This run uses the ASAP7 PDK with modified .lib files. The gates' delay, capacitance and power values were changed, so the results differ from those of the original ASAP7. The other PDK files (.lef, .gds, wire RC) are unchanged.

**config.mk**
```make
export PLATFORM = asap7
export DESIGN_NAME = uart_rom_loader
export DESIGN_NICKNAME = d
export VERILOG_FILES = /design/src/rtl/uart_rom_loader.sv
export SDC_FILE = /design/constraint.sdc
export NUM_CORES = 1
export LEC_CHECK = 0
export BC_NLDM_LIB_FILES = /design/modified/asap7sc7p5t_AO_RVT_FF_nldm_211120.lib /design/modified/asap7sc7p5t_INVBUF_RVT_FF_nldm_220122.lib /design/modified/asap7sc7p5t_OA_RVT_FF_nldm_211120.lib /design/modified/asap7sc7p5t_SIMPLE_RVT_FF_nldm_211120.lib /design/modified/asap7sc7p5t_SEQ_RVT_FF_nldm_220123.lib
export BUFFER_PORTS_ARGS = -buffer_cell BUFx2_ASAP7_75t_R
export CAP_MARGIN = 40
export CORE_MARGIN = 1.2
export CORE_UTILIZATION = 30
export CORNER = BC
export CTS_CLUSTER_SIZE = 30
export DETAILED_ROUTE_END_ITERATION = 7
export GPL_TIMING_DRIVEN = 0
export HOLD_SLACK_MARGIN = 3.0
export SLEW_MARGIN = 0
export SYNTH_ARGS = -nofsm -noshare
export SYNTH_HDL_FRONTEND = slang
export SYNTH_SLANG_ARGS = --single-unit
export TNS_END_PERCENT = 100
```
**constraint.sdc**
```tcl
# times in ps, capacitances in fF
create_clock -name clk -period 350 [get_ports clk]
set_clock_uncertainty 20 [all_clocks]
set_input_delay 0 -clock clk [delete_from_list [all_inputs] [get_ports clk]]
set_output_delay 0 -clock clk [all_outputs]
set_load 0.5 [all_outputs]
```
**src/rtl/uart_rom_loader.sv**
```systemverilog
// uart_rom_loader: 8N1 UART boot loader that writes a length-prefixed,
// big-endian 16-bit word image into the instruction memory write port and
// holds the CPU in reset until the image is complete.
// Optional feature macro: UART_ROM_LOADER_CHECKSUM_EN (trailing XOR byte check).
// ADDR_WIDTH is expected to be at most 16 (the length field is 16 bits).
module uart_rom_loader #(
  parameter int unsigned CLKS_PER_BIT = 868,
  parameter int unsigned ADDR_WIDTH   = 15
) (
  input  logic                  clk,
  input  logic                  reset,
  input  logic                  rx,
  output logic [ADDR_WIDTH-1:0] rom_address,
  output logic [15:0]           rom_in,
  output logic                  rom_load,
  output logic                  cpu_reset,
  output logic                  done,
  output logic                  error
);

  localparam int unsigned CNT_W     = $clog2(CLKS_PER_BIT);
  localparam int unsigned HALF      = CLKS_PER_BIT / 2;
  localparam logic [CNT_W-1:0] HALF_M1 = CNT_W'(HALF - 1);
  localparam logic [CNT_W-1:0] BIT_M1  = CNT_W'(CLKS_PER_BIT - 1);
  localparam logic [16:0] MAX_WORDS    = 17'(1) << ADDR_WIDTH;

  typedef enum logic [1:0] {RX_IDLE, RX_START, RX_DATA, RX_STOP} rx_state_e;

  typedef enum logic [2:0] {
    LEN_HI, LEN_LO, DATA_HI, DATA_LO, WRITE,
`ifdef UART_ROM_LOADER_CHECKSUM_EN
    CHECK,
`endif
    DONE, ERROR
  } state_e;

  logic            rx_meta_q, rx_sync_q, rx_prev_q;
  rx_state_e       rx_state_q;
  logic [CNT_W-1:0] cnt_q;
  logic [2:0]      bit_idx_q;
  logic [7:0]      shift_q;
  logic            byte_valid_q;
  logic            frame_err_q;

  state_e                state_q;
  logic [ADDR_WIDTH-1:0] rom_address_q;
  logic [15:0]           rom_in_q;
  logic                  rom_load_q;
  logic                  cpu_reset_q;
  logic                  done_q;
  logic                  error_q;
  logic [7:0]            count_hi_q;
  logic [15:0]           remain_q;
`ifdef UART_ROM_LOADER_CHECKSUM_EN
  logic [7:0]            xor_q;
`endif

  logic [15:0] n_words;
  logic        too_long;

  assign n_words  = {count_hi_q, shift_q};
  assign too_long = {1'b0, n_words} > MAX_WORDS;

  assign rom_address = rom_address_q;
  assign rom_in      = rom_in_q;
  assign rom_load    = rom_load_q;
  assign cpu_reset   = cpu_reset_q;
  assign done        = done_q;
  assign error       = error_q;

  // Two-flop synchronizer plus one delayed copy for falling-edge detection.
  always_ff @(posedge clk or negedge reset) begin
    if (!reset) begin
      rx_meta_q <= 1'b1;
      rx_sync_q <= 1'b1;
      rx_prev_q <= 1'b1;
    end else begin
      rx_meta_q <= rx;
      rx_sync_q <= rx_meta_q;
      rx_prev_q <= rx_sync_q;
    end
  end

  // 8N1 receiver: mid-bit sampling, false-start rejection, framing check.
  always_ff @(posedge clk or negedge reset) begin
    if (!reset) begin
      rx_state_q   <= RX_IDLE;
      cnt_q        <= '0;
      bit_idx_q    <= '0;
      shift_q      <= '0;
      byte_valid_q <= 1'b0;
      frame_err_q  <= 1'b0;
    end else begin
      byte_valid_q <= 1'b0;
      frame_err_q  <= 1'b0;
      case (rx_state_q)
        RX_IDLE: begin
          if (rx_prev_q && !rx_sync_q) begin
            cnt_q      <= HALF_M1;
            rx_state_q <= RX_START;
          end
        end
        RX_START: begin
          if (cnt_q == '0) begin
            if (rx_sync_q) begin
              rx_state_q <= RX_IDLE;
            end else begin
              cnt_q      <= BIT_M1;
              bit_idx_q  <= '0;
              rx_state_q <= RX_DATA;
            end
          end else begin
            cnt_q <= cnt_q - 1'b1;
          end
        end
        RX_DATA: begin
          if (cnt_q == '0) begin
            shift_q <= {rx_sync_q, shift_q[7:1]};
            cnt_q   <= BIT_M1;
            if (bit_idx_q == 3'd7) rx_state_q <= RX_STOP;
            else                   bit_idx_q  <= bit_idx_q + 3'd1;
          end else begin
            cnt_q <= cnt_q - 1'b1;
          end
        end
        RX_STOP: begin
          if (cnt_q == '0) begin
            rx_state_q <= RX_IDLE;
            if (rx_sync_q) byte_valid_q <= 1'b1;
            else           frame_err_q  <= 1'b1;
          end else begin
            cnt_q <= cnt_q - 1'b1;
          end
        end
        default: rx_state_q <= RX_IDLE;
      endcase
    end
  end

  // Loader FSM: length header, word assembly, one-cycle write strobe, release.
  always_ff @(posedge clk or negedge reset) begin
    if (!reset) begin
      state_q       <= LEN_HI;
      rom_address_q <= '0;
      rom_in_q      <= '0;
      rom_load_q    <= 1'b0;
      cpu_reset_q   <= 1'b1;
      done_q        <= 1'b0;
      error_q       <= 1'b0;
      count_hi_q    <= '0;
      remain_q      <= '0;
`ifdef UART_ROM_LOADER_CHECKSUM_EN
      xor_q         <= '0;
`endif
    end else begin
      rom_load_q <= 1'b0;
      if (frame_err_q && state_q != DONE && state_q != ERROR) begin
        state_q <= ERROR;
        error_q <= 1'b1;
      end else begin
        case (state_q)
          LEN_HI: begin
            if (byte_valid_q) begin
              count_hi_q <= shift_q;
              state_q    <= LEN_LO;
            end
          end
          LEN_LO: begin
            if (byte_valid_q) begin
              remain_q <= n_words;
              if (n_words == 16'd0) begin
`ifdef UART_ROM_LOADER_CHECKSUM_EN
                state_q <= CHECK;
`else
                state_q     <= DONE;
                cpu_reset_q <= 1'b0;
                done_q      <= 1'b1;
`endif
              end else if (too_long) begin
                state_q <= ERROR;
                error_q <= 1'b1;
              end else begin
                state_q <= DATA_HI;
              end
            end
          end
          DATA_HI: begin
            if (byte_valid_q) begin
              rom_in_q[15:8] <= shift_q;
`ifdef UART_ROM_LOADER_CHECKSUM_EN
              xor_q <= xor_q ^ shift_q;
`endif
              state_q <= DATA_LO;
            end
          end
          DATA_LO: begin
            if (byte_valid_q) begin
              rom_in_q[7:0] <= shift_q;
`ifdef UART_ROM_LOADER_CHECKSUM_EN
              xor_q <= xor_q ^ shift_q;
`endif
              rom_load_q <= 1'b1;
              state_q    <= WRITE;
            end
          end
          WRITE: begin
            rom_address_q <= rom_address_q + ADDR_WIDTH'(1);
            remain_q      <= remain_q - 16'd1;
            if (remain_q == 16'd1) begin
`ifdef UART_ROM_LOADER_CHECKSUM_EN
              state_q <= CHECK;
`else
              state_q     <= DONE;
              cpu_reset_q <= 1'b0;
              done_q      <= 1'b1;
`endif
            end else begin
              state_q <= DATA_HI;
            end
          end
`ifdef UART_ROM_LOADER_CHECKSUM_EN
          CHECK: begin
            if (byte_valid_q) begin
              if (shift_q == xor_q) begin
                state_q     <= DONE;
                cpu_reset_q <= 1'b0;
                done_q      <= 1'b1;
              end else begin
                state_q <= ERROR;
                error_q <= 1'b1;
              end
            end
          end
`endif
          default: ;
        endcase
      end
    end
  end

endmodule

```
**asap7_excerpts/config.mk**
```make
# Excerpt of asap7/config.mk
# The design's config.mk overrides what is set with ?=.
export DONT_USE_CELLS          = *x1p*_ASAP7* *xp*_ASAP7*
export DONT_USE_CELLS          += SDF* ICG*
export MIN_ROUTING_LAYER       ?= M2
export MIN_CLK_ROUTING_LAYER   ?= M4
export MAX_ROUTING_LAYER       ?= M7
```
**asap7_excerpts/tech.lef**
```lef
# Excerpt of asap7/lef/asap7_tech_1x_201209.lef
LAYER M1
  TYPE ROUTING ;
  DIRECTION VERTICAL ;
  PITCH 0.036 ;
  WIDTH 0.018 ;
END M1
LAYER M2
  TYPE ROUTING ;
  DIRECTION HORIZONTAL ;
  WIDTH 0.018 ;
  PITCH 0.045 0.036 ;
END M2
LAYER M3
  TYPE ROUTING ;
  DIRECTION VERTICAL ;
  PITCH 0.036 ;
  WIDTH 0.018 ;
END M3
LAYER M4
  TYPE ROUTING ;
  DIRECTION HORIZONTAL ;
  PITCH 0.048 ;
  WIDTH 0.024 ;
END M4
LAYER M5
  TYPE ROUTING ;
  DIRECTION VERTICAL ;
  PITCH 0.048 ;
  WIDTH 0.024 ;
END M5
LAYER M6
  TYPE ROUTING ;
  DIRECTION HORIZONTAL ;
  PITCH 0.064 ;
  WIDTH 0.032 ;
END M6
LAYER M7
  TYPE ROUTING ;
  DIRECTION VERTICAL ;
  PITCH 0.064 ;
  WIDTH 0.032 ;
  TYPE ROUTING ;
  DIRECTION VERTICAL ;
END M7
# Excerpt of asap7/lef/asap7sc7p5t_28_R_1x_220121a.lef
SITE asap7sc7p5t
  CLASS CORE ;
  SIZE 0.054 BY 0.270 ;
END asap7sc7p5t
```
**asap7_excerpts/setRC.tcl**
```tcl
# Excerpt of asap7/setRC.tcl
# Resistance in kohm and capacitance in fF, per um of wire. Final timing uses extracted values instead.
set_layer_rc -layer M2 -resistance 4.62311E-02 -capacitance 1.84542E-01
set_layer_rc -layer M3 -resistance 3.63251E-02 -capacitance 1.53955E-01
set_layer_rc -layer M4 -resistance 2.03083E-02 -capacitance 1.89434E-01
set_layer_rc -layer M5 -resistance 1.93005E-02 -capacitance 1.71593E-01
set_layer_rc -layer M6 -resistance 1.18619E-02 -capacitance 1.76146E-01
set_layer_rc -layer M7 -resistance 1.25311E-02 -capacitance 1.47030E-01
set_wire_rc -signal -resistance 3.23151E-02 -capacitance 1.73323E-01
set_wire_rc -clock -resistance 5.13971E-02 -capacitance 1.44549E-01
```
**asap7_excerpts/modified/cells.lib**
```liberty
/* modified .lib: these are not the original PDK's values */
/* An excerpt, not the whole library; the values are the modified ones that the flow read. Cells:
   for some kinds of gate, the type with the most total area after synthesis (run 1). It also covers
   part of the worst setup path after layout (run 1). Delay tables are given for some arcs of that
   path, cut to the rows and columns near its slews and loads. Where several tables fit an arc's
   edges, the slowest sets its delay; tables that set no delay on this path are left out. The other
   tables are samples, cut to their first index points. All files have the units and conditions of
   the first. Everything else is left out. */
/* /design/modified/asap7sc7p5t_AO_RVT_FF_nldm_211120.lib (modified) */
library (asap7sc7p5t_AO_RVT_FF_nldm_211120) {
  delay_model : table_lookup;
  capacitive_load_unit (1,ff);
  leakage_power_unit : "1pW";
  time_unit : "1ps";
  voltage_unit : "1V";
  nom_voltage : 0.77;
  lu_table_template (delay_template_7x7_x1) {
    variable_1 : input_net_transition;
    variable_2 : total_output_net_capacitance;
  }
  cell (AO21x1_ASAP7_75t_R) {
    area : 0.08748;
    leakage_power () {
      value : 65.6121;
    }
    pin (Y) {
      direction : output;
      function : "(A1 * A2) + (B)";
    }
    pin (A1) {
      direction : input;
      capacitance : 0.905212;
    }
    pin (A2) {
      direction : input;
      capacitance : 0.925893;
    }
    pin (B) {
      direction : input;
      capacitance : 0.926316;
    }
  }
  cell (AO21x2_ASAP7_75t_R) {
    area : 0.10206;
    pin (Y) {
      direction : output;
      function : "(A1 * A2) + (B)";
      timing () {
        related_pin : "B";
        timing_sense : positive_unate;
        timing_type : combinational;
        when : "(!A1 * A2)";
        cell_fall (delay_template_7x7_x1) {
          index_1 ("10, 20, 40, 80");
          index_2 ("2.88, 5.76, 11.52");
          values ( \
            "39.4537, 46.9214, 60.0337", \
            "43.4939, 50.9452, 63.9607", \
            "50.5126, 58.0498, 71.2783", \
            "60.9076, 68.7762, 82.244" \
          );
        }
      }
    }
    pin (A1) {
      direction : input;
      capacitance : 0.904667;
    }
    pin (A2) {
      direction : input;
      capacitance : 0.927915;
    }
    pin (B) {
      direction : input;
      capacitance : 0.928284;
    }
  }
}
/* /design/modified/asap7sc7p5t_INVBUF_RVT_FF_nldm_220122.lib (modified) */
library (asap7sc7p5t_INVBUF_RVT_FF_nldm_211120) {
  lu_table_template (delay_template_7x7_x1) {
    variable_1 : input_net_transition;
    variable_2 : total_output_net_capacitance;
  }
  cell (BUFx2_ASAP7_75t_R) {
    area : 0.0729;
    leakage_power () {
      value : 50.4476;
    }
    pin (Y) {
      direction : output;
      function : "A";
    }
    pin (A) {
      direction : input;
      capacitance : 0.807859;
    }
  }
  cell (BUFx3_ASAP7_75t_R) {
    area : 0.08748;
    pin (Y) {
      direction : output;
      function : "A";
      timing () {
        related_pin : "A";
        timing_sense : positive_unate;
        timing_type : combinational;
        cell_fall (delay_template_7x7_x1) {
          index_1 ("20, 40");
          index_2 ("11.52, 23.04, 46.08");
          values ( \
            "28.8693, 38.951, 58.8045", \
            "34.3386, 44.4682, 64.332" \
          );
        }
      }
    }
    pin (A) {
      direction : input;
      capacitance : 0.970918;
    }
  }
  cell (INVx1_ASAP7_75t_R) {
    area : 0.04374;
    leakage_power () {
      value : 22.179;
    }
    pin (Y) {
      direction : output;
      function : "!A";
      timing () {
        related_pin : "A";
        timing_sense : negative_unate;
        timing_type : combinational;
        cell_fall (delay_template_7x7_x1) {
          index_1 ("10, 20, 40");
          index_2 ("2.88, 5.76");
          values ( \
            "16.9409, 26.7822", \
            "21.3948, 31.6613", \
            "27.8545, 40.6024" \
          );
        }
      }
    }
    pin (A) {
      direction : input;
      capacitance : 0.683716;
    }
  }
}
/* /design/modified/asap7sc7p5t_OA_RVT_FF_nldm_211120.lib (modified) */
library (asap7sc7p5t_OA_RVT_FF_nldm_211120) {
  lu_table_template (delay_template_7x7_x1) {
    variable_1 : input_net_transition;
    variable_2 : total_output_net_capacitance;
  }
  power_lut_template (power_template_7x7_x1) {
    variable_1 : input_transition_time;
    variable_2 : total_output_net_capacitance;
  }
  cell (OA21x2_ASAP7_75t_R) {
    area : 0.10206;
    leakage_power () {
      value : 76.9554;
    }
    pin (Y) {
      direction : output;
      function : "(A1 * B) + (A2 * B)";
      internal_power () {
        related_pin : "B";
        when : "(!A1 * A2)";
        rise_power (power_template_7x7_x1) {
          index_1 ("5, 10, 20");
          index_2 ("1.44, 2.88");
          values ( \
            "0.192357, 0.201259", \
            "0.18713, 0.195441", \
            "0.182917, 0.188864" \
          );
        }
      }
    }
    pin (A1) {
      direction : input;
      capacitance : 0.871883;
    }
    pin (A2) {
      direction : input;
      capacitance : 0.914371;
    }
    pin (B) {
      direction : input;
      capacitance : 0.897213;
    }
  }
  cell (OAI22x1_ASAP7_75t_R) {
    area : 0.1458;
    pin (Y) {
      direction : output;
      function : "(!A1 * !A2) + (!B1 * !B2)";
      timing () {
        related_pin : "B1";
        timing_sense : negative_unate;
        timing_type : combinational;
        when : "(A1 * A2 * !B2)";
        cell_rise (delay_template_7x7_x1) {
          index_1 ("10, 20, 40");
          index_2 ("0.72, 1.44");
          values ( \
            "16.0988, 19.0491", \
            "19.2857, 22.5535", \
            "24.0117, 27.9363" \
          );
        }
      }
    }
    pin (A1) {
      direction : input;
      capacitance : 1.68867;
    }
    pin (A2) {
      direction : input;
      capacitance : 1.88262;
    }
    pin (B1) {
      direction : input;
      capacitance : 1.55719;
    }
    pin (B2) {
      direction : input;
      capacitance : 1.76146;
    }
  }
}
/* /design/modified/asap7sc7p5t_SIMPLE_RVT_FF_nldm_211120.lib (modified) */
library (asap7sc7p5t_SIMPLE_RVT_FF_nldm_250407) {
  lu_table_template (delay_template_7x7) {
    variable_1 : input_net_transition;
    variable_2 : total_output_net_capacitance;
  }
  power_lut_template (power_template_7x7) {
    variable_1 : input_transition_time;
    variable_2 : total_output_net_capacitance;
  }
  cell (AND3x1_ASAP7_75t_R) {
    area : 0.08748;
    cell_leakage_power : 56.7444;
    leakage_power () {
      value : 56.7444;
    }
    pin (Y) {
      direction : output;
      function : "(A * B * C)";
    }
    pin (A) {
      direction : input;
      capacitance : 0.960383;
    }
    pin (B) {
      direction : input;
      capacitance : 0.900297;
    }
    pin (C) {
      direction : input;
      capacitance : 0.948763;
    }
  }
  cell (AND5x2_ASAP7_75t_R) {
    area : 0.2916;
    pin (Y) {
      direction : output;
      function : "(A * B * C * D * E)";
      timing () {
        related_pin : "D";
        timing_sense : positive_unate;
        timing_type : combinational;
        cell_fall (delay_template_7x7) {
          index_1 ("40, 80");
          index_2 ("5.76, 11.52");
          values ( \
            "64.2733, 76.7822", \
            "80.6986, 93.4328" \
          );
        }
      }
    }
    pin (A) {
      direction : input;
      capacitance : 1.59735;
    }
    pin (B) {
      direction : input;
      capacitance : 1.52674;
    }
    pin (C) {
      direction : input;
      capacitance : 1.57347;
    }
    pin (D) {
      direction : input;
      capacitance : 1.52452;
    }
    pin (E) {
      direction : input;
      capacitance : 1.50729;
    }
  }
  cell (NAND2x1_ASAP7_75t_R) {
    area : 0.08748;
    cell_leakage_power : 33.5905;
    leakage_power () {
      value : 33.5905;
    }
    pin (Y) {
      direction : output;
      function : "(!A) + (!B)";
      timing () {
        related_pin : "A";
        timing_sense : negative_unate;
        timing_type : combinational;
        cell_rise (delay_template_7x7) {
          index_1 ("5, 10");
          index_2 ("0.72, 1.44");
          values ( \
            "7.75494, 9.7572", \
            "9.39398, 11.4082" \
          );
        }
      }
      internal_power () {
        related_pin : "B";
        rise_power (power_template_7x7) {
          index_1 ("5, 10, 20");
          index_2 ("0.72, 1.44");
          values ( \
            "0.248632, 0.271836", \
            "0.226767, 0.246899", \
            "0.219037, 0.231081" \
          );
        }
      }
    }
    pin (A) {
      direction : input;
      capacitance : 1.02503;
    }
    pin (B) {
      direction : input;
      capacitance : 1.02652;
    }
  }
  cell (NOR2x1_ASAP7_75t_R) {
    area : 0.08748;
    cell_leakage_power : 20.6428;
    leakage_power () {
      value : 20.6428;
    }
    pin (Y) {
      direction : output;
      function : "(!A * !B)";
      timing () {
        related_pin : "A";
        timing_sense : negative_unate;
        timing_type : combinational;
        cell_rise (delay_template_7x7) {
          index_1 ("5, 10");
          index_2 ("0.72, 1.44, 2.88");
          values ( \
            "11.4636, 14.6553, 20.8977", \
            "13.5227, 16.8162, 23.0899" \
          );
        }
      }
    }
    pin (A) {
      direction : input;
      capacitance : 1.45985;
    }
    pin (B) {
      direction : input;
      capacitance : 1.47961;
    }
  }
  cell (OR3x1_ASAP7_75t_R) {
    area : 0.08748;
    cell_leakage_power : 41.4998;
    leakage_power () {
      value : 41.4998;
    }
    pin (Y) {
      direction : output;
      function : "(A) + (B) + (C)";
      timing () {
        related_pin : "A";
        timing_sense : positive_unate;
        timing_type : combinational;
        cell_rise (delay_template_7x7) {
          index_1 ("5, 10");
          index_2 ("0.72, 1.44");
          values ( \
            "10.8842, 13.152", \
            "12.4175, 14.6882" \
          );
        }
      }
    }
    pin (A) {
      direction : input;
      capacitance : 0.62101;
    }
    pin (B) {
      direction : input;
      capacitance : 0.582528;
    }
    pin (C) {
      direction : input;
      capacitance : 0.613955;
    }
  }
  cell (TIEHIx1_ASAP7_75t_R) {
    area : 0.04374;
    cell_leakage_power : 0.380532;
    leakage_power () {
      value : 0.380532;
    }
    pin (H) {
      direction : output;
      function : "1";
    }
  }
  cell (XNOR2x2_ASAP7_75t_R) {
    area : 0.16038;
    cell_leakage_power : 135.841;
    leakage_power () {
      value : 135.841;
    }
    pin (Y) {
      direction : output;
      function : "(A * B) + (!A * !B)";
      timing () {
        related_pin : "A";
        timing_sense : non_unate;
        timing_type : combinational;
        cell_rise (delay_template_7x7) {
          index_1 ("5, 10, 20");
          index_2 ("1.44, 2.88");
          values ( \
            "29.8588, 33.1239", \
            "31.5226, 34.7954", \
            "34.4346, 37.7032" \
          );
        }
      }
    }
    pin (A) {
      direction : input;
      capacitance : 1.04977;
    }
    pin (B) {
      direction : input;
      capacitance : 0.98391;
    }
  }
}
/* /design/modified/asap7sc7p5t_SEQ_RVT_FF_nldm_220123.lib (modified) */
library (asap7sc7p5t_SEQ_RVT_FF_nldm_220123) {
  lu_table_template (delay_template_7x7) {
    variable_1 : input_net_transition;
    variable_2 : total_output_net_capacitance;
  }
  power_lut_template (passive_power_template_7x1) {
    variable_1 : input_transition_time;
  }
  cell (DFFASRHQNx1_ASAP7_75t_R) {
    area : 0.37908;
    leakage_power () {
      value : 87.7087;
    }
    pin (QN) {
      direction : output;
      function : "IQN";
      timing () {
        related_pin : "CLK";
        timing_sense : non_unate;
        timing_type : rising_edge;
        cell_rise (delay_template_7x7) {
          index_1 ("20, 40");
          index_2 ("0.72, 1.44, 2.88");
          values ( \
            "45.6951, 49.6272, 56.1006", \
            "50.0691, 53.9858, 60.461" \
          );
        }
      }
    }
    pin (CLK) {
      direction : input;
      capacitance : 0.714476;
      internal_power () {
        when : "(!D * !RESETN * !SETN * !QN)";
        rise_power (passive_power_template_7x1) {
          index_1 ("5, 10, 20");
          values ( \
            "0.29436, 0.290101, 0.285975" \
          );
        }
      }
    }
    pin (D) {
      direction : input;
      capacitance : 0.885269;
    }
    pin (RESETN) {
      direction : input;
      capacitance : 1.14013;
    }
    pin (SETN) {
      direction : input;
      capacitance : 1.65353;
    }
    ff (IQN,IQNN) {
      clear : "!SETN";
      clocked_on : "CLK";
      next_state : "!D";
      preset : "!RESETN";
    }
  }
}
```
(results with the modified .lib)
* Word level (Yosys, flattened, before mapping)
Cells that the tools add are included.
** Storage, ports and cells
- Bits in registers :: 90
- Bits in latches :: 0
- Memory bits (writable) :: 0
- Bits in read-only memories :: 0
- Input port bits :: 3
- Output and inout port bits :: 35
- Word-level logic and storage cells :: 130
- Memories kept :: 0
** Operators by class
- $add $sub $neg :: 4
- Multiply operators :: 0
- Div/mod/pow operators :: 0
- Magnitude comparators :: 1
- Equal/unequal tests :: 28
- Shift-type cells :: 0
- Multiplexer cells :: 51
- Bitwise logic cells :: 1
- Reduce and logical (&&, ||, !) cells :: 26
** Operators by type and width (number)
- 10-bit two-way mux :: 5
- 10-bit one-hot mux with 4 select lines :: 1
- 3-bit two-way mux :: 12
- 16-bit one-hot mux with 2 select lines :: 1
- 2-bit != test, second input constant :: 12
- 3-bit != test, second input constant :: 7
- 1-bit two-way mux :: 20
- 5-bit AND reduction :: 4
- 16-bit by 1-bit equality test with 1-bit output, second input constant :: 1
- 16-bit > comparator, second input constant :: 1
- 16-bit zero test :: 1
- 16-bit two-way mux :: 1
- 16-bit by 1-bit subtractor with 16-bit output, second input constant :: 1
- 15-bit by 1-bit adder with 15-bit output, second input constant :: 1
- 3-bit one-hot mux with 5 select lines :: 1
- 3-bit AND reduction :: 5
- 2-bit two-way mux :: 6
- 10-bit zero test :: 1
- 2-bit nonzero test :: 5
- 10-bit by 1-bit subtractor with 10-bit output, second input constant :: 1
- 2-bit one-hot mux with 4 select lines :: 1
- 3-bit by 2-bit equality test with 1-bit output, second input constant :: 2
- 3-bit equality test, second input constant :: 2
- 3-bit one-hot mux with 2 select lines :: 1
- other kinds (13) :: 18

* Logic depth before layout (Yosys ltp)
Gate-level depths: netlist (run 1).
- Depth in word-level cells :: 6
- Depth in mapped cells :: 8
- Mapped depth without buffers :: 5

* Least setup slack after synthesis (run 1)
Ideal clock, no wire load.
- Path type :: register to register
- Start point :: reg cnt_q[3]
- End point :: reg cnt_q[4]
- Library setup time :: 8.6 ps
- Arrival time :: 322.8 ps
- Required time :: 321.4 ps
- Setup slack :: -1.4 ps
- Stages on the path, launching flop included :: 6
- Path buffers :: 0
- Period minus slack after synthesis :: 351.4 ps
- Cells stage by stage :: DFFASRHQNx1 AND3x2 AND5x2 NOR2x2 AND5x1 AO221x2
** Between the ends
- Word-level cells in the longest chain between the ends :: 3
- Elaborated cells between the ends (all ways) :: 9
- Classes of those cells :: add/sub: 1; eq/ne: 2; mux: 4; reduce/logical: 2
** RTL lines
- start: declaration :: RTL line 39 : logic [CNT_W-1:0] cnt_q;
- start signal: assignment :: RTL line 113 : cnt_q <= cnt_q - 1'b1;
- start signal: assignment :: RTL line 123 : cnt_q <= cnt_q - 1'b1;
- start signal: assignment :: RTL line 132 : cnt_q <= cnt_q - 1'b1;
- 10-bit by 1-bit subtractor with 10-bit output or 10-bit zero test (tied branches)
- 10-bit two-way mux (tied with other cells) :: RTL line 127 : if (cnt_q == '0) begin
- 10-bit one-hot mux with 4 select lines or 3-bit AND reduction (tied branches)
Several ways; a longest one is shown, not always the timed one. The select of a mux whose other input is x is not followed.
A chain may end at the register's enable or synchronous reset.

* Worst setup path after layout (run 1)
- Start point :: reg byte_valid_q
- End point :: reg remain_q[15]
** Between the ends
- Word-level cells in the longest chain between the ends :: 2
** RTL lines
- start: declaration :: RTL line 42 : logic byte_valid_q;
- start signal: assignment :: RTL line 91 : byte_valid_q <= 1'b0;
- start signal: assignment :: RTL line 94 : byte_valid_q <= 1'b0;
- start signal: assignment :: RTL line 129 : if (rx_sync_q) byte_valid_q <= 1'b1;
- 2-bit != test (no source line)
- 3-bit AND reduction (no source line)
- end signal: assignment :: RTL line 170 : remain_q <= n_words;
- end signal: assignment :: RTL line 208 : remain_q <= remain_q - 16'd1;
- end: declaration :: RTL line 53 : logic [15:0] remain_q;
Every way passes these cells.

* The excerpt's cells in the synthesized netlist (run 1)
** Cells by type
- DFFASRHQNx1 :: number 90, total area 34.117 um^2
- OA21x2 :: number 43, total area 4.389 um^2
- NAND2x1 :: number 37, total area 3.237 um^2
- INVx1 :: number 68, total area 2.974 um^2
- AO21x1 :: number 28, total area 2.449 um^2
- XNOR2x2 :: number 14, total area 2.245 um^2
- AND3x1 :: number 17, total area 1.487 um^2
- BUFx2 :: number 20, total area 1.458 um^2
- OR3x1 :: number 12, total area 1.050 um^2
- OAI22x1 :: number 6, total area 0.875 um^2
- NOR2x1 :: number 9, total area 0.787 um^2
- AND5x2 :: number 1, total area 0.292 um^2
- BUFx3 :: number 2, total area 0.175 um^2
- AO21x2 :: number 1, total area 0.102 um^2
- TIEHIx1 :: number 1, total area 0.044 um^2
- types not in the excerpt (25) :: number 115, total area 13.122 um^2
- all cells :: number 464, total area 68.803 um^2

* Cell delays on the worst setup path of the routed design (run 1)
Loads are pin plus wire capacitance. Wire resistance can move a delay away from a plain table lookup.
** Launch
- Path type :: register to register
- Launch clock arrival :: 59.3 ps
** Arc by arc
- DFFASRHQNx1 :: timing arc CLK->QN, edge in and out rise->rise, wire delay to the input 0.0 ps, slew at the input 27.9 ps, fanout 2, output load 2.80 fF, cell delay 57.2 ps
- INVx1 :: timing arc A->Y, edge in and out rise->fall, wire delay to the input 0.6 ps, slew at the input 30.3 ps, fanout 4, output load 4.31 fF, cell delay 30.4 ps
- AND5x2 :: timing arc D->Y, edge in and out fall->fall, wire delay to the input 0.1 ps, slew at the input 42.1 ps, fanout 2, output load 3.20 fF, cell delay 59.5 ps
- AO21x2 :: timing arc B->Y, edge in and out fall->fall, wire delay to the input 0.3 ps, slew at the input 22.4 ps, fanout 5, output load 4.98 fF, cell delay 49.2 ps
- BUFx3 :: timing arc A->Y, edge in and out fall->fall, wire delay to the input 1.2 ps, slew at the input 33.6 ps, fanout 10, output load 14.79 fF, cell delay 34.8 ps
- OA211x2 :: timing arc B->Y, edge in and out fall->fall, wire delay to the input 1.6 ps, slew at the input 33.1 ps, fanout 1, output load 1.68 fF, cell delay 55.4 ps
- OAI22x1 :: timing arc B1->Y, edge in and out fall->rise, wire delay to the input 0.1 ps, slew at the input 18.4 ps, fanout 1, output load 1.01 fF, cell delay 20.1 ps
** End of the path
- Arrival time :: 369.8 ps
- Required time :: 374.1 ps
- Setup slack :: 4.3 ps

(results with the modified .lib)
==> qor_table.md, run 1 <==
| Group | Quantity | Reported |
|:---|:---|:---|
| run status | Result of the run | completed |
| timing | Unrepaired setup endpoints after global routing | false |
| clock tree | Total clock sinks | 90 |
| global routing | First-pass GRT wire length | 2220 um |
| detailed routing | Via total after detailed routing | 4894 |
| logic synthesis | Post-Synthesis Cells | 464 |
| power and ir drop | Power per unit of standard cell area | 9650 nW/um^2 |
| clock tree | Register clock-pin slew on the reported worst setup and hold paths | 28 ps |
| timing | Max-slew headroom | 41.8% |
| job | Maximum Capacitance Violations | 0 |
| worst hold path | Worst hold-check path type | primary input to flip-flop |
| placement | Number of placed instances, taps included | 702 |
| power and ir drop | Static leakage | 0.0291 uW |
| timing | Final count of negative-setup-slack endpoints | 0 |
| finish | Register Area | 34.1 sq um |
| logic synthesis | Post-synth ARST share | 100% |
| global routing | Pin count of the biggest net entering global routing | 38 |
| placement | Final HPWL DP | 985 um |
| logic synthesis | Average footprint of a synthesized cell | 0.148 sq um |
| global routing | Global route total overflow | 0 |
| timing | Post-layout minimum cycle time | 346 ps |
| clock tree | Skew-Pair Late Insertion Delay | 61 ps |
| timing | Minimum hold slack | 12.5 ps |
| die | Core area | 224 sq um |
| logic synthesis | Mapped Area | 68.8 sq um |
| clock tree | Library cell used as clock root buffer | BUFx4_ASAP7_75t_R |
| worst hold path | Start point of the worst hold path | rx |
| die | Area enclosed by the die boundary | 308 sq um |
| detailed routing | Antenna violation net count after detailed routing | 0 |
| global routing | Vias in the first global route | 4528 |
| detailed routing | Number of DRC markers in iteration 0 | 109 |
| placement | Global placer's final weighted congestion | 0.549 |
| setup path | Worst setup EP type | flip-flop |
| timing | Number of slew-limit violations in the final report | 0 |
| finish | Count of inserted antenna diode cells | 0 |
| global routing | GRT Util Overall | 5.53% |
| setup path | Worst path arrival time | 370 ps |
| logic synthesis | Primary FF master, synth | DFFASRHQNx1_ASAP7_75t_R |
| setup path | Critical Path Fanout Max | 10 |
| die | Die Height | 17.5 um |
| die | Starting density of the core | 30.8% |
| finish | Count of fill cells added during filler insertion | 1069 |
| timing | Share of the clock period used by the worst path after layout | 98.8% |
| timing | Final Worst Setup Slack | 4.31 ps |
| clock tree | Number of buffers on the longest clock path | 2 |
| setup path | Category of the worst setup path launch point | flip-flop |
| setup path | Data required time of the critical path | 374 ps |
| detailed routing | Routed wire per std cell | 1.84 um |
| setup path | Worst setup startpoint | byte_valid_q$_DFF_PN0_ |
| detailed routing | Total Wirelength | 1380 um |
| die | Site Rows | 55 |
| logic synthesis | Synth unique cells | 40 |
| logic synthesis | Warnings, synthesis | 1 |
| clock tree | Clock H-tree levels | 3 |
| clock tree | Clock tree from TritonCTS | done |
| detailed routing | Final routed DRC violation total | 0 |
| logic synthesis | Sequential area share after synthesis | 49.6% |
| timing | Transition at the pin with the smallest max-transition slack | 186 ps |
| die | X dimension of the die | 17.5 um |
| die | Number of ports placed on the die boundary | 38 |
| setup path | Start of the worst register-to-register path | byte_valid_q$_DFF_PN0_ |
| finish | Final layout net count | 638 |
| finish | Share of final-layout standard cells stronger than drive strength 1 | 33.8% |
| finish | Synth-to-Final Area Change | 23.3% |
| setup path | Worst Setup Path Type | flip-flop to flip-flop |
| logic synthesis | Number of flip-flops and latches in the synthesized netlist | 90 |
| power and ir drop | Worst VDD drop | 3.44 mV |
| finish | Multi-input logic area | 30.4 sq um |
| power and ir drop | Total power consumption of the routed design | 819 uW |
| detailed routing | Avg Vias per Cell | 6.53 |
| clock tree | Total CTS buffers | 9 |
| placement | PortBufs | 37 |
| finish | Post-route insts no fill | 750 |
| timing | Achievable clock frequency | 2890 MHz |
| placement | Post-Place Setup Slack | -16.7 ps |
| timing | Number of hold violations in the final report | 0 |
| detailed routing | First-pass DRT Iterations | 4 |
-- metal layers --
metal / share of wire [%] / routed length, um / up-vias / GRT usage (%)
M2: 39 / 542 / 2820 / 12.5
M6: 0 / 0 / 0 / 0
M4: 6.9 / 95 / 37 / 1.56
M3: 52 / 716 / 196 / 11.6
M1: - / - / 1841 / -
M7: 0 / 0 / - / 0
M5: 1.7 / 24 / 0 / 1.29
-- final timing paths --
path                                                    end  slack (ps)  depth (start not counted)
min in group asynchronous       rom_address[12]$_DFFE_PN0P_          13                          8
max in group asynchronous             cpu_reset$_DFFE_PN1P_         201                          7
worst min register to register          rx_sync_q$_DFF_PN1_          20                          1
worst min-delay path                    rx_meta_q$_DFF_PN1_          13                          8
worst max register to register     remain_q[15]$_DFFE_PN0P_           4                          6
worst max-delay path               remain_q[15]$_DFFE_PN0P_           4                          6
-- cell usage in the layout, fill, tap and decap left out, drive strengths merged, types with 11 or more instances in the layout --
| cell type | synthesis | final |
|---|---|---|
| TIEHI | 1 | 90 |
| INV | 69 | 72 |
| AND4 | 12 | 12 |
| NAND2 | 37 | 37 |
| XNOR2 | 14 | 14 |
| AOI21 | 17 | 17 |
| AND3 | 19 | 19 |
| AO21 | 29 | 29 |
| AND2 | 17 | 17 |
| OR3 | 12 | 12 |
| NOR2 | 11 | 11 |
| OA21 | 43 | 43 |
| DFFASRHQN | 90 | 90 |
| BUF | 22 | 104 |
-- final cells by class --
cell class                      instances  share of cell area (%)
Inverter                               69                    3.64
Clock buffer                           11                    1.60
Timing Repair Buffer                   71                    7.36
Multi-Input combinational cell        282                    35.8
Sequential cell                        90                    40.2
Buffer                                 22                    1.94
Clock inverter                          5                    1.05
Tie cell                               90                    4.64
Tap cell                              110                    3.78
-- cell usage after synthesis (12+ instances only) --
| cell | instances | area share [%] |
|---|---|---|
| OR3x1_ASAP7_75t_R | 12 | 1.5 |
| NAND2x1_ASAP7_75t_R | 37 | 4.7 |
| AO21x1_ASAP7_75t_R | 28 | 3.6 |
| DFFASRHQNx1_ASAP7_75t_R | 90 | 50 |
| BUFx2_ASAP7_75t_R | 20 | 2.1 |
| OA21x2_ASAP7_75t_R | 43 | 6.4 |
| AND2x2_ASAP7_75t_R | 16 | 2.0 |
| INVx1_ASAP7_75t_R | 68 | 4.3 |
| AND3x1_ASAP7_75t_R | 17 | 2.2 |
| AOI21x1_ASAP7_75t_R | 17 | 2.9 |
| XNOR2x2_ASAP7_75t_R | 14 | 3.3 |
-- timing repair --
action                                 4_1_cts  5_1_grt
hold buffers                                14        0
setup endpoints to repair                   18        9
resized for setup                            4        3
setup buffers                               10        8
endpoints found under the hold margin       62        0
pin swaps                                    6        5
-- power by group --
| group | internal (uW) | total (uW) | switching, uW |
|---|---|---|---|
| registers | 257 | 297 | 39.6 |
| logic | 102 | 277 | 175 |
| clock network | 61.3 | 244 | 183 |
| total | 421 | 819 | 398 |
-- registers in the layout (all words and copies together) (netlist names), 2 cells and up --
register	cells
shift_q	8
count_hi_q	8
state_q	3
rx_state_q	2
remain_q	16
rom_in	16
rom_address	15
cnt_q	10
bit_idx_q	3
-- logic make-up after synthesis --
| group | share of synthesized area, % |
|---|---|
| AND/OR/NAND/NOR | 19.9 |
| AO/OA/AOI/OAI | 20.1 |
| buffers and inverters | 6.78 |
| flip-flops | 49.6 |
| XOR/XNOR | 3.50 |
| other | 0.0636 |
-- per-stage QoR --
stage               util, %  setup TNS (ps)  area, sq um
finish                 37.9               0         84.8
global route           37.9               0         84.8
CTS                    37.6               0         84.0
detailed placement     35.6           -93.3         79.6
global placement       35.2           -84.9         78.7
floorplan                 -               0         72.8
-- critical path, cell delays in order (launching register included) --
cell	delay (ps)
DFFASRHQNx1_ASAP7_75t_R	57
INVx1_ASAP7_75t_R	30
AND5x2_ASAP7_75t_R	59
AO21x2_ASAP7_75t_R	49
BUFx3_ASAP7_75t_R	35
OA211x2_ASAP7_75t_R	55
OAI22x1_ASAP7_75t_R	20
Power figures use the tool's default switching activity.
==> run 2, diff against run 1 <==
MAX_ROUTING_LAYER = M5   (was unset)
(results with the modified .lib)
==> run 2 against run 1 <==
  * Sequential share of layout area barely moved
  * Sequential cell count stayed put
  * Global-route usage is 1.7 points higher
  * Sequential power hardly changed
  * Clock-buffer cell count unchanged
==> qor_table.md, run 2 (same netlist as run 1, synthesis figures left out) <==
| Group | Quantity | Reported | Delta |
|:---|:---|:---|:---|
| global routing | Global route total overflow | 0 | unchanged |
| timing | Max-slew headroom | 42.0% | +0.26 points |
| setup path | Worst Setup Path Type | flip-flop to flip-flop |  |
| detailed routing | Routed wire per std cell | 1.84 um | about the same |
| clock tree | Total clock sinks | 90 | unchanged |
| setup path | Worst setup EP type | flip-flop |  |
| clock tree | Skew-Pair Late Insertion Delay | 61 ps | about the same |
| setup path | Number of buffer and inverter instances along the worst setup path | 2 | unchanged |
| clock tree | Clock tree from TritonCTS | done |  |
| power and ir drop | Total power consumption of the routed design | 820 uW | +0.14% |
| detailed routing | Total length of routed M4 wires | 92 um | -3.2% |
| finish | Final standard cell area without fillers | 84.9 sq um | +0.10% |
| setup path | Critical path cell sequence | INVx1, AND5x2, AO21x2, BUFx3, OA211x2, OAI22x1 |  |
| detailed routing | Final routed DRC violation total | 0 | unchanged |
| clock tree | Number of buffers on the longest clock path | 2 | unchanged |
| worst hold path | Worst hold-check path type | primary input to async pin |  |
| die | Site Rows | 55 | unchanged |
| die | Number of ports placed on the die boundary | 38 | unchanged |
| detailed routing | Via total after detailed routing | 4895 | +0.020% |
| detailed routing | Wire length on M2 | 544 um | +0.37% |
| finish | Register Area | 34.1 sq um | unchanged |
| global routing | Pin count of the biggest net entering global routing | 38 | unchanged |
| setup path | Cell family contributing the most delay on the critical path | compound AO/OA/AOI/OAI gates |  |
| die | Core area | 224 sq um | unchanged |
| finish | Multi-input logic area | 30.4 sq um | unchanged |
| placement | PortBufs | 37 | unchanged |
| power and ir drop | Worst VDD drop | 3.44 mV | +0.24% |
| detailed routing | Total M3 wirelength after detailed routing | 705 um | -1.5% |
| die | Starting density of the core | 30.8% | unchanged |
| finish | Count of fill cells added during filler insertion | 1072 | +0.28% |
| power and ir drop | Power per unit of standard cell area | 9650 nW/um^2 | about the same |
| clock tree | Register clock-pin slew on the reported worst setup and hold paths | 29 ps | about the same |
| die | Area enclosed by the die boundary | 308 sq um | unchanged |
| placement | Post-detailed-placement cell area | 79.6 sq um | unchanged |
| placement | Final HPWL DP | 985 um | unchanged |
| timing | Post-layout minimum cycle time | 346 ps | -0.148 ps |
| timing | Minimum hold slack | 12.0 ps | -0.533 ps |
| setup path | Worst R2R Setup Slack | 4 ps | about the same |
| timing | Transition at the pin with the smallest max-transition slack | 186 ps | -0.825 ps |
| timing | Number of slew-limit violations in the final report | 0 | unchanged |
| setup path | Slowest cell delay on critical path | 60 ps | about the same |
| finish | Commonest cells after routing, fill and taps aside | DFFASRHQNx1_ASAP7_75t_R, TIEHIx1_ASAP7_75t_R, BUFx2_ASAP7_75t_R |  |
| placement | Number of placed instances, taps included | 702 | unchanged |
| detailed routing | First-pass DRT Iterations | 4 | unchanged |
| finish | Final layout net count | 639 | +0.16% |
| setup path | Worst path arrival time | 369 ps | about the same |
| setup path | Critical Path Fanout Max | 10 | unchanged |
| timing | Share of the clock period used by the worst path after layout | 98.7% | about the same |
| setup path | Slowest cell on crit path | AND5x2_ASAP7_75t_R |  |
| job | Maximum Capacitance Violations | 0 | unchanged |
| detailed routing | Antenna violation net count after detailed routing | 0 | unchanged |
| global routing | First-pass GRT wire length | 2230 um | +0.36% |
| run status | Result of the run | completed |  |
| die | X dimension of the die | 17.5 um | unchanged |
| global routing | Vias in the first global route | 4549 | +0.46% |
| power and ir drop | Static leakage | 0.0292 uW | +0.31% |
| detailed routing | Total Wirelength | 1380 um | +0.15% |
| setup path | Data required time of the critical path | 374 ps | about the same |
| finish | Share of final-layout standard cells stronger than drive strength 1 | 33.9% | +0.10 points |
| placement | Global placer's final weighted congestion | 0.610 | +11% |
| timing | Number of hold violations in the final report | 0 | unchanged |
| detailed routing | Number of DRC markers in iteration 0 | 125 | +15% |
| timing | Final count of negative-setup-slack endpoints | 0 | unchanged |
| timing | Achievable clock frequency | 2890 MHz | about the same |
| clock tree | Total CTS buffers | 9 | unchanged |
| setup path | Category of the worst setup path launch point | flip-flop |  |
| finish | Synth-to-Final Area Change | 23.4% |  |
| timing | Final setup TNS | 0 ps | unchanged |
| die | Die Height | 17.5 um | unchanged |
| finish | Count of inserted antenna diode cells | 0 | unchanged |
| clock tree | Clock H-tree levels | 3 | unchanged |
| global routing | GRT Util Overall | 7.23% | +1.7 points |
| finish | Post-route insts no fill | 751 | +0.13% |
| timing | Unrepaired setup endpoints after global routing | false |  |
| clock tree | Library cell used as clock root buffer | BUFx4_ASAP7_75t_R |  |
| detailed routing | Avg Vias per Cell | 6.52 | -0.11% |
-- run 2: cell types whose count changed in the layout (fill, tap and decap cells not counted) --
cell,delta
BUFx3_ASAP7_75t_R,+1
-- run 2: path summary, 6_finish.rpt --
| path | startpoint | endpoint | cells after the start |
|---|---|---|---|
| max | byte_valid_q$_DFF_PN0_ | remain_q[15]$_DFFE_PN0P_ | 6 |
| min | reset | rom_address[12]$_DFFE_PN0P_ | 8 |
| max reg2reg | byte_valid_q$_DFF_PN0_ | remain_q[15]$_DFFE_PN0P_ | 6 |
| min reg2reg | rx_meta_q$_DFF_PN1_ | rx_sync_q$_DFF_PN1_ | 1 |
| max in group asynchronous | reset | cpu_reset$_DFFE_PN1P_ | 7 |
| min in group clk | rx | rx_meta_q$_DFF_PN1_ | 8 |
-- run 2: through the flow --
stage	worst slack [ps]	util, %
2_1_floorplan	3.94	-
3_3_place_gp	-16.0	35.2
3_5_place_dp	-16.8	35.6
4_1_cts	2.24	37.7
5_1_grt	0.902	38.0
6_report	4.45	38.0
-- run 2: layout make-up --
| cell class | instances | share of cell area (%) |
|---|---|---|
| buffer | 22 | 1.94 |
| clock buffer | 11 | 1.60 |
| clock inverter | 5 | 1.05 |
| inverter | 69 | 3.64 |
| multi-input combinational | 282 | 35.7 |
| sequential | 90 | 40.2 |
| tap | 110 | 3.78 |
| tie | 90 | 4.64 |
| timing repair buffer | 72 | 7.45 |
-- run 2: report_power, final --
| group | switching [uW] | total (uW) | internal, uW |
|---|---|---|---|
| Combinational | 175 | 278 | 103 |
| Clock | 184 | 245 | 61.3 |
| Sequential | 39.6 | 297 | 257 |
| Total | 399 | 820 | 421 |
-- run 2: repair_timing --
| action | 4_1_cts | 5_1_grt |
|---|---|---|
| setup buffers | 12 | 7 |
| hold buffers | 14 | 0 |
| setup endpoints to repair | 18 | 6 |
| pin swaps | 6 | 4 |
| endpoints found under the hold margin | 62 | 0 |
| gates resized for setup | 4 | 3 |
-- run 2: routing by layer --
| metal | up-vias | global-route usage, % | share of wire [%] |
|---|---|---|---|
| M1 | 1843 | - | - |
| M2 | 2806 | 12.5 | 39 |
| M3 | 210 | 11.4 | 51 |
| M4 | 36 | 1.53 | 6.7 |
| M5 | 0 | 1.67 | 2.8 |
| M6 | 0 | - | 0 |
| M7 | - | - | 0 |
-- run 2: worst register-to-register path: cells and delay by family (launching register included) --
family,cells,stage delay [ps]
buffers and inverters,2,67
flip-flops,1,57
AND/OR/NAND/NOR,1,60
AO/OA/AOI/OAI,3,126
==> run 3, diff against run 2 <==
CORE_MARGIN = unset   (was 1.2)
CTS_CLUSTER_DIAMETER = 25   (was unset)
(results with the modified .lib)
==> run 3 against run 2 <==
  * Critical path depth is the same
  * Largest power group unchanged
  * Critical endpoint is now bit_idx_q[1]$_DFFE_PN0P_
  * Wire length shrank 2.0%
  * Combinational power shrank 2%
  * Design area shrank 1.1%
==> qor_table.md, run 3 (same netlist as run 1, synthesis figures left out) <==
| Group | Quantity | Reported | Delta |
|:---|:---|:---|:---|
| run status | Result of the run | completed |  |
| finish | Count of inserted antenna diode cells | 0 | unchanged |
| clock tree | Number of buffers on the longest clock path | 2 | unchanged |
| timing | Max-slew headroom | 47.2% | +5.2 points |
| power and ir drop | Power per unit of standard cell area | 9620 nW/um^2 | -0.33% |
| clock tree | Clock H-tree levels | 3 | unchanged |
| timing | Number of slew-limit violations in the final report | 0 | unchanged |
| detailed routing | Total Wirelength | 1350 um | -2.0% |
| global routing | GRT Util Overall | 7.36% | +0.13 points |
| detailed routing | First-pass DRT Iterations | 2 | -2 |
| global routing | First-pass GRT wire length | 2200 um | -1.3% |
| finish | Synth-to-Final Area Change | 22.1% |  |
| clock tree | Register clock-pin slew on the reported worst setup and hold paths | 27 ps | about the same |
| die | Starting density of the core | 30.8% | unchanged |
| power and ir drop | Static leakage | 0.0287 uW | -1.7% |
| setup path | Start of the worst register-to-register path | cnt_q[6]$_DFFE_PN0P_ |  |
| global routing | Pin count of the biggest net entering global routing | 38 | unchanged |
| worst hold path | Start point of the worst hold path | rx |  |
| power and ir drop | Sequential cell fraction of total power | 36.8% | +0.6 points |
| die | Core area | 224 sq um | unchanged |
| worst hold path | Endpoint, Worst Hold | rx_meta_q$_DFF_PN1_ |  |
| setup path | Critical Path Fanout Max | 4 | -6 |
| timing | Post-layout minimum cycle time | 345 ps | -0.915 ps |
| clock tree | Skew-Pair Late Insertion Delay | 60 ps | about the same |
| clock tree | Total CTS buffers | 9 | unchanged |
| worst hold path | Worst hold-check path type | primary input to flip-flop |  |
| detailed routing | Antenna violation net count after detailed routing | 0 | unchanged |
| global routing | Vias in the first global route | 4538 | -0.24% |
| die | Die Height | 17.1 um | -2.3% |
| detailed routing | Via total after detailed routing | 4888 | -0.14% |
| setup path | Worst R2R Setup Slack | 5 ps | about the same |
| placement | Global placer's final weighted congestion | 0.615 | +0.80% |
| timing | Transition at the pin with the smallest max-transition slack | 169 ps | -16.7 ps |
| detailed routing | Routed wire per std cell | 1.82 um | -0.97% |
| setup path | Worst setup EP type | flip-flop |  |
| power and ir drop | Int Pwr | 420 uW | -0.42% |
| timing | Achievable clock frequency | 2900 MHz | +0.27% |
| finish | Count of fill cells added during filler insertion | 1058 | -1.3% |
| setup path | Reg-to-reg critical path endpoint | bit_idx_q[1]$_DFFE_PN0P_ |  |
| global routing | Global route total overflow | 0 | unchanged |
| timing | Final count of negative-setup-slack endpoints | 0 | unchanged |
| power and ir drop | Worst VDD drop | 4.10 mV | +19% |
| worst hold path | Hold Path Cell Cnt | 8 |  |
| power and ir drop | Sw Ratio | 48.1% | -0.54 points |
| die | X dimension of the die | 17.1 um | -2.3% |
| placement | Final HPWL DP | 975 um | -1.1% |
| setup path | Worst Setup Path Type | flip-flop to flip-flop |  |
| finish | Commonest cells after routing, fill and taps aside | DFFASRHQNx1_ASAP7_75t_R, TIEHIx1_ASAP7_75t_R, BUFx2_ASAP7_75t_R |  |
| setup path | Category of the worst setup path launch point | flip-flop |  |
| power and ir drop | Combinational share of power | 33.8% | about the same |
| power and ir drop | Sw Pwr | 388 uW | -2.5% |
| timing | Number of hold violations in the final report | 0 | unchanged |
| setup path | Data required time of the critical path | 374 ps | about the same |
| die | Area enclosed by the die boundary | 294 sq um | -4.5% |
| power and ir drop | Total power consumption of the routed design | 808 uW | -1.4% |
| timing | Final Worst Setup Slack | 5.37 ps | +0.915 ps |
| detailed routing | Final routed DRC violation total | 0 | unchanged |
| die | Site Rows | 55 | unchanged |
| clock tree | Library cell used as clock root buffer | BUFx4_ASAP7_75t_R |  |
| detailed routing | Avg Vias per Cell | 6.58 | +0.93% |
| power and ir drop | Clock power share | 29.4% | -0.5 points |
| setup path | Worst-case reg-to-reg path depth | 6 | unchanged |
| clock tree | Total clock sinks | 90 | unchanged |
| die | Number of ports placed on the die boundary | 38 | unchanged |
| finish | Final layout net count | 632 | -1.1% |
| detailed routing | Number of DRC markers in iteration 0 | 134 | +7.2% |
| job | Maximum Capacitance Violations | 0 | unchanged |
| placement | PortBufs | 37 | unchanged |
| finish | Share of final-layout standard cells stronger than drive strength 1 | 33.2% | -0.68 points |
| setup path | Worst path arrival time | 368 ps | about the same |
| placement | Post-Place Setup Slack | -16.8 ps | +0.0169 ps |
| clock tree | Clock tree from TritonCTS | done |  |
| timing | Share of the clock period used by the worst path after layout | 98.5% | -0.26 points |
-- run 3: what timing repair did --
action                                  4_1_cts  5_1_grt
hold buffers                                 12        0
gates resized for setup                       4        5
endpoints found under the hold margin        68        0
endpoints found under the setup margin       16       15
setup buffers                                 9        5
pin swaps                                     6        3
gates cloned                                  0        0
-- run 3: worst max path at each step --
stage | start | end | cells after the start
after floorplan | remain_q[0]$_DFFE_PN0P_ | remain_q[10]$_DFFE_PN0P_ | 5
after global placement | byte_valid_q$_DFF_PN0_ | remain_q[15]$_DFFE_PN0P_ | 6
after detailed placement | byte_valid_q$_DFF_PN0_ | remain_q[15]$_DFFE_PN0P_ | 6
after CTS | cnt_q[8]$_DFFE_PN0P_ | cnt_q[4]$_DFFE_PN0P_ | 5
after global routing | remain_q[1]$_DFFE_PN0P_ | remain_q[9]$_DFFE_PN0P_ | 5
final | cnt_q[6]$_DFFE_PN0P_ | bit_idx_q[1]$_DFFE_PN0P_ | 6
-- run 3: layer usage --
layer | GRT usage [%] | wire length, um | vias to the layer above
M1 | - | - | 1828
M4 | 1.68 | 94 | 34
M3 | 11.3 | 680 | 243
M6 | - | 0 | 0
M5 | 1.70 | 37 | 0
M7 | - | 0 | -
M2 | 13.0 | 539 | 2783
-- run 3: area by class of cell --
type	instances	area [sq um]	share of cell area, %
flip-flops and latches	90	34.1	40.6
multi-input cells	282	30.4	36.2
repair buffers	65	5.63	6.70
tie cells	90	3.94	4.69
well taps	110	3.21	3.82
inverters	69	3.09	3.68
plain buffers	22	1.68	2.00
clock buffers	12	1.47	1.75
clock inverters	3	0.481	0.573
-- run 3: through the flow --
stage | area (sq um) | hold WS, ps | TNS, ps | utilization [%] | cells
6_report | 84.0 | 12.6 | 0 | 37.5 | 743
5_1_grt | 84.0 | 9.74 | -0.0887 | 37.5 | 743
4_1_cts | 83.4 | 9.42 | 0 | 37.3 | 738
3_5_place_dp | 79.5 | -18.2 | -89.3 | 35.5 | 702
3_3_place_gp | 78.7 | -17.9 | -72.4 | 35.2 | 700
2_1_floorplan | 72.8 | -48.6 | 0 | - | 553
-- run 3: critical path, cell delays in order (launching register included) --
cell and delay [ps]:
DFFASRHQNx1_ASAP7_75t_R 62, AND4x2_ASAP7_75t_R 56, BUFx3_ASAP7_75t_R 22, AND5x1_ASAP7_75t_R 60, AND4x1_ASAP7_75t_R 45, AO21x1_ASAP7_75t_R 27
AO22x1_ASAP7_75t_R 35
-- run 3: power by group through the flow --
stage	sequential [uW]	clock, uW	combinational [uW]
after floorplan	308	0	210
after global placement	313	0	238
after detailed placement	313	0	243
after CTS	297	243	266
after global routing	299	254	287
final	297	238	273
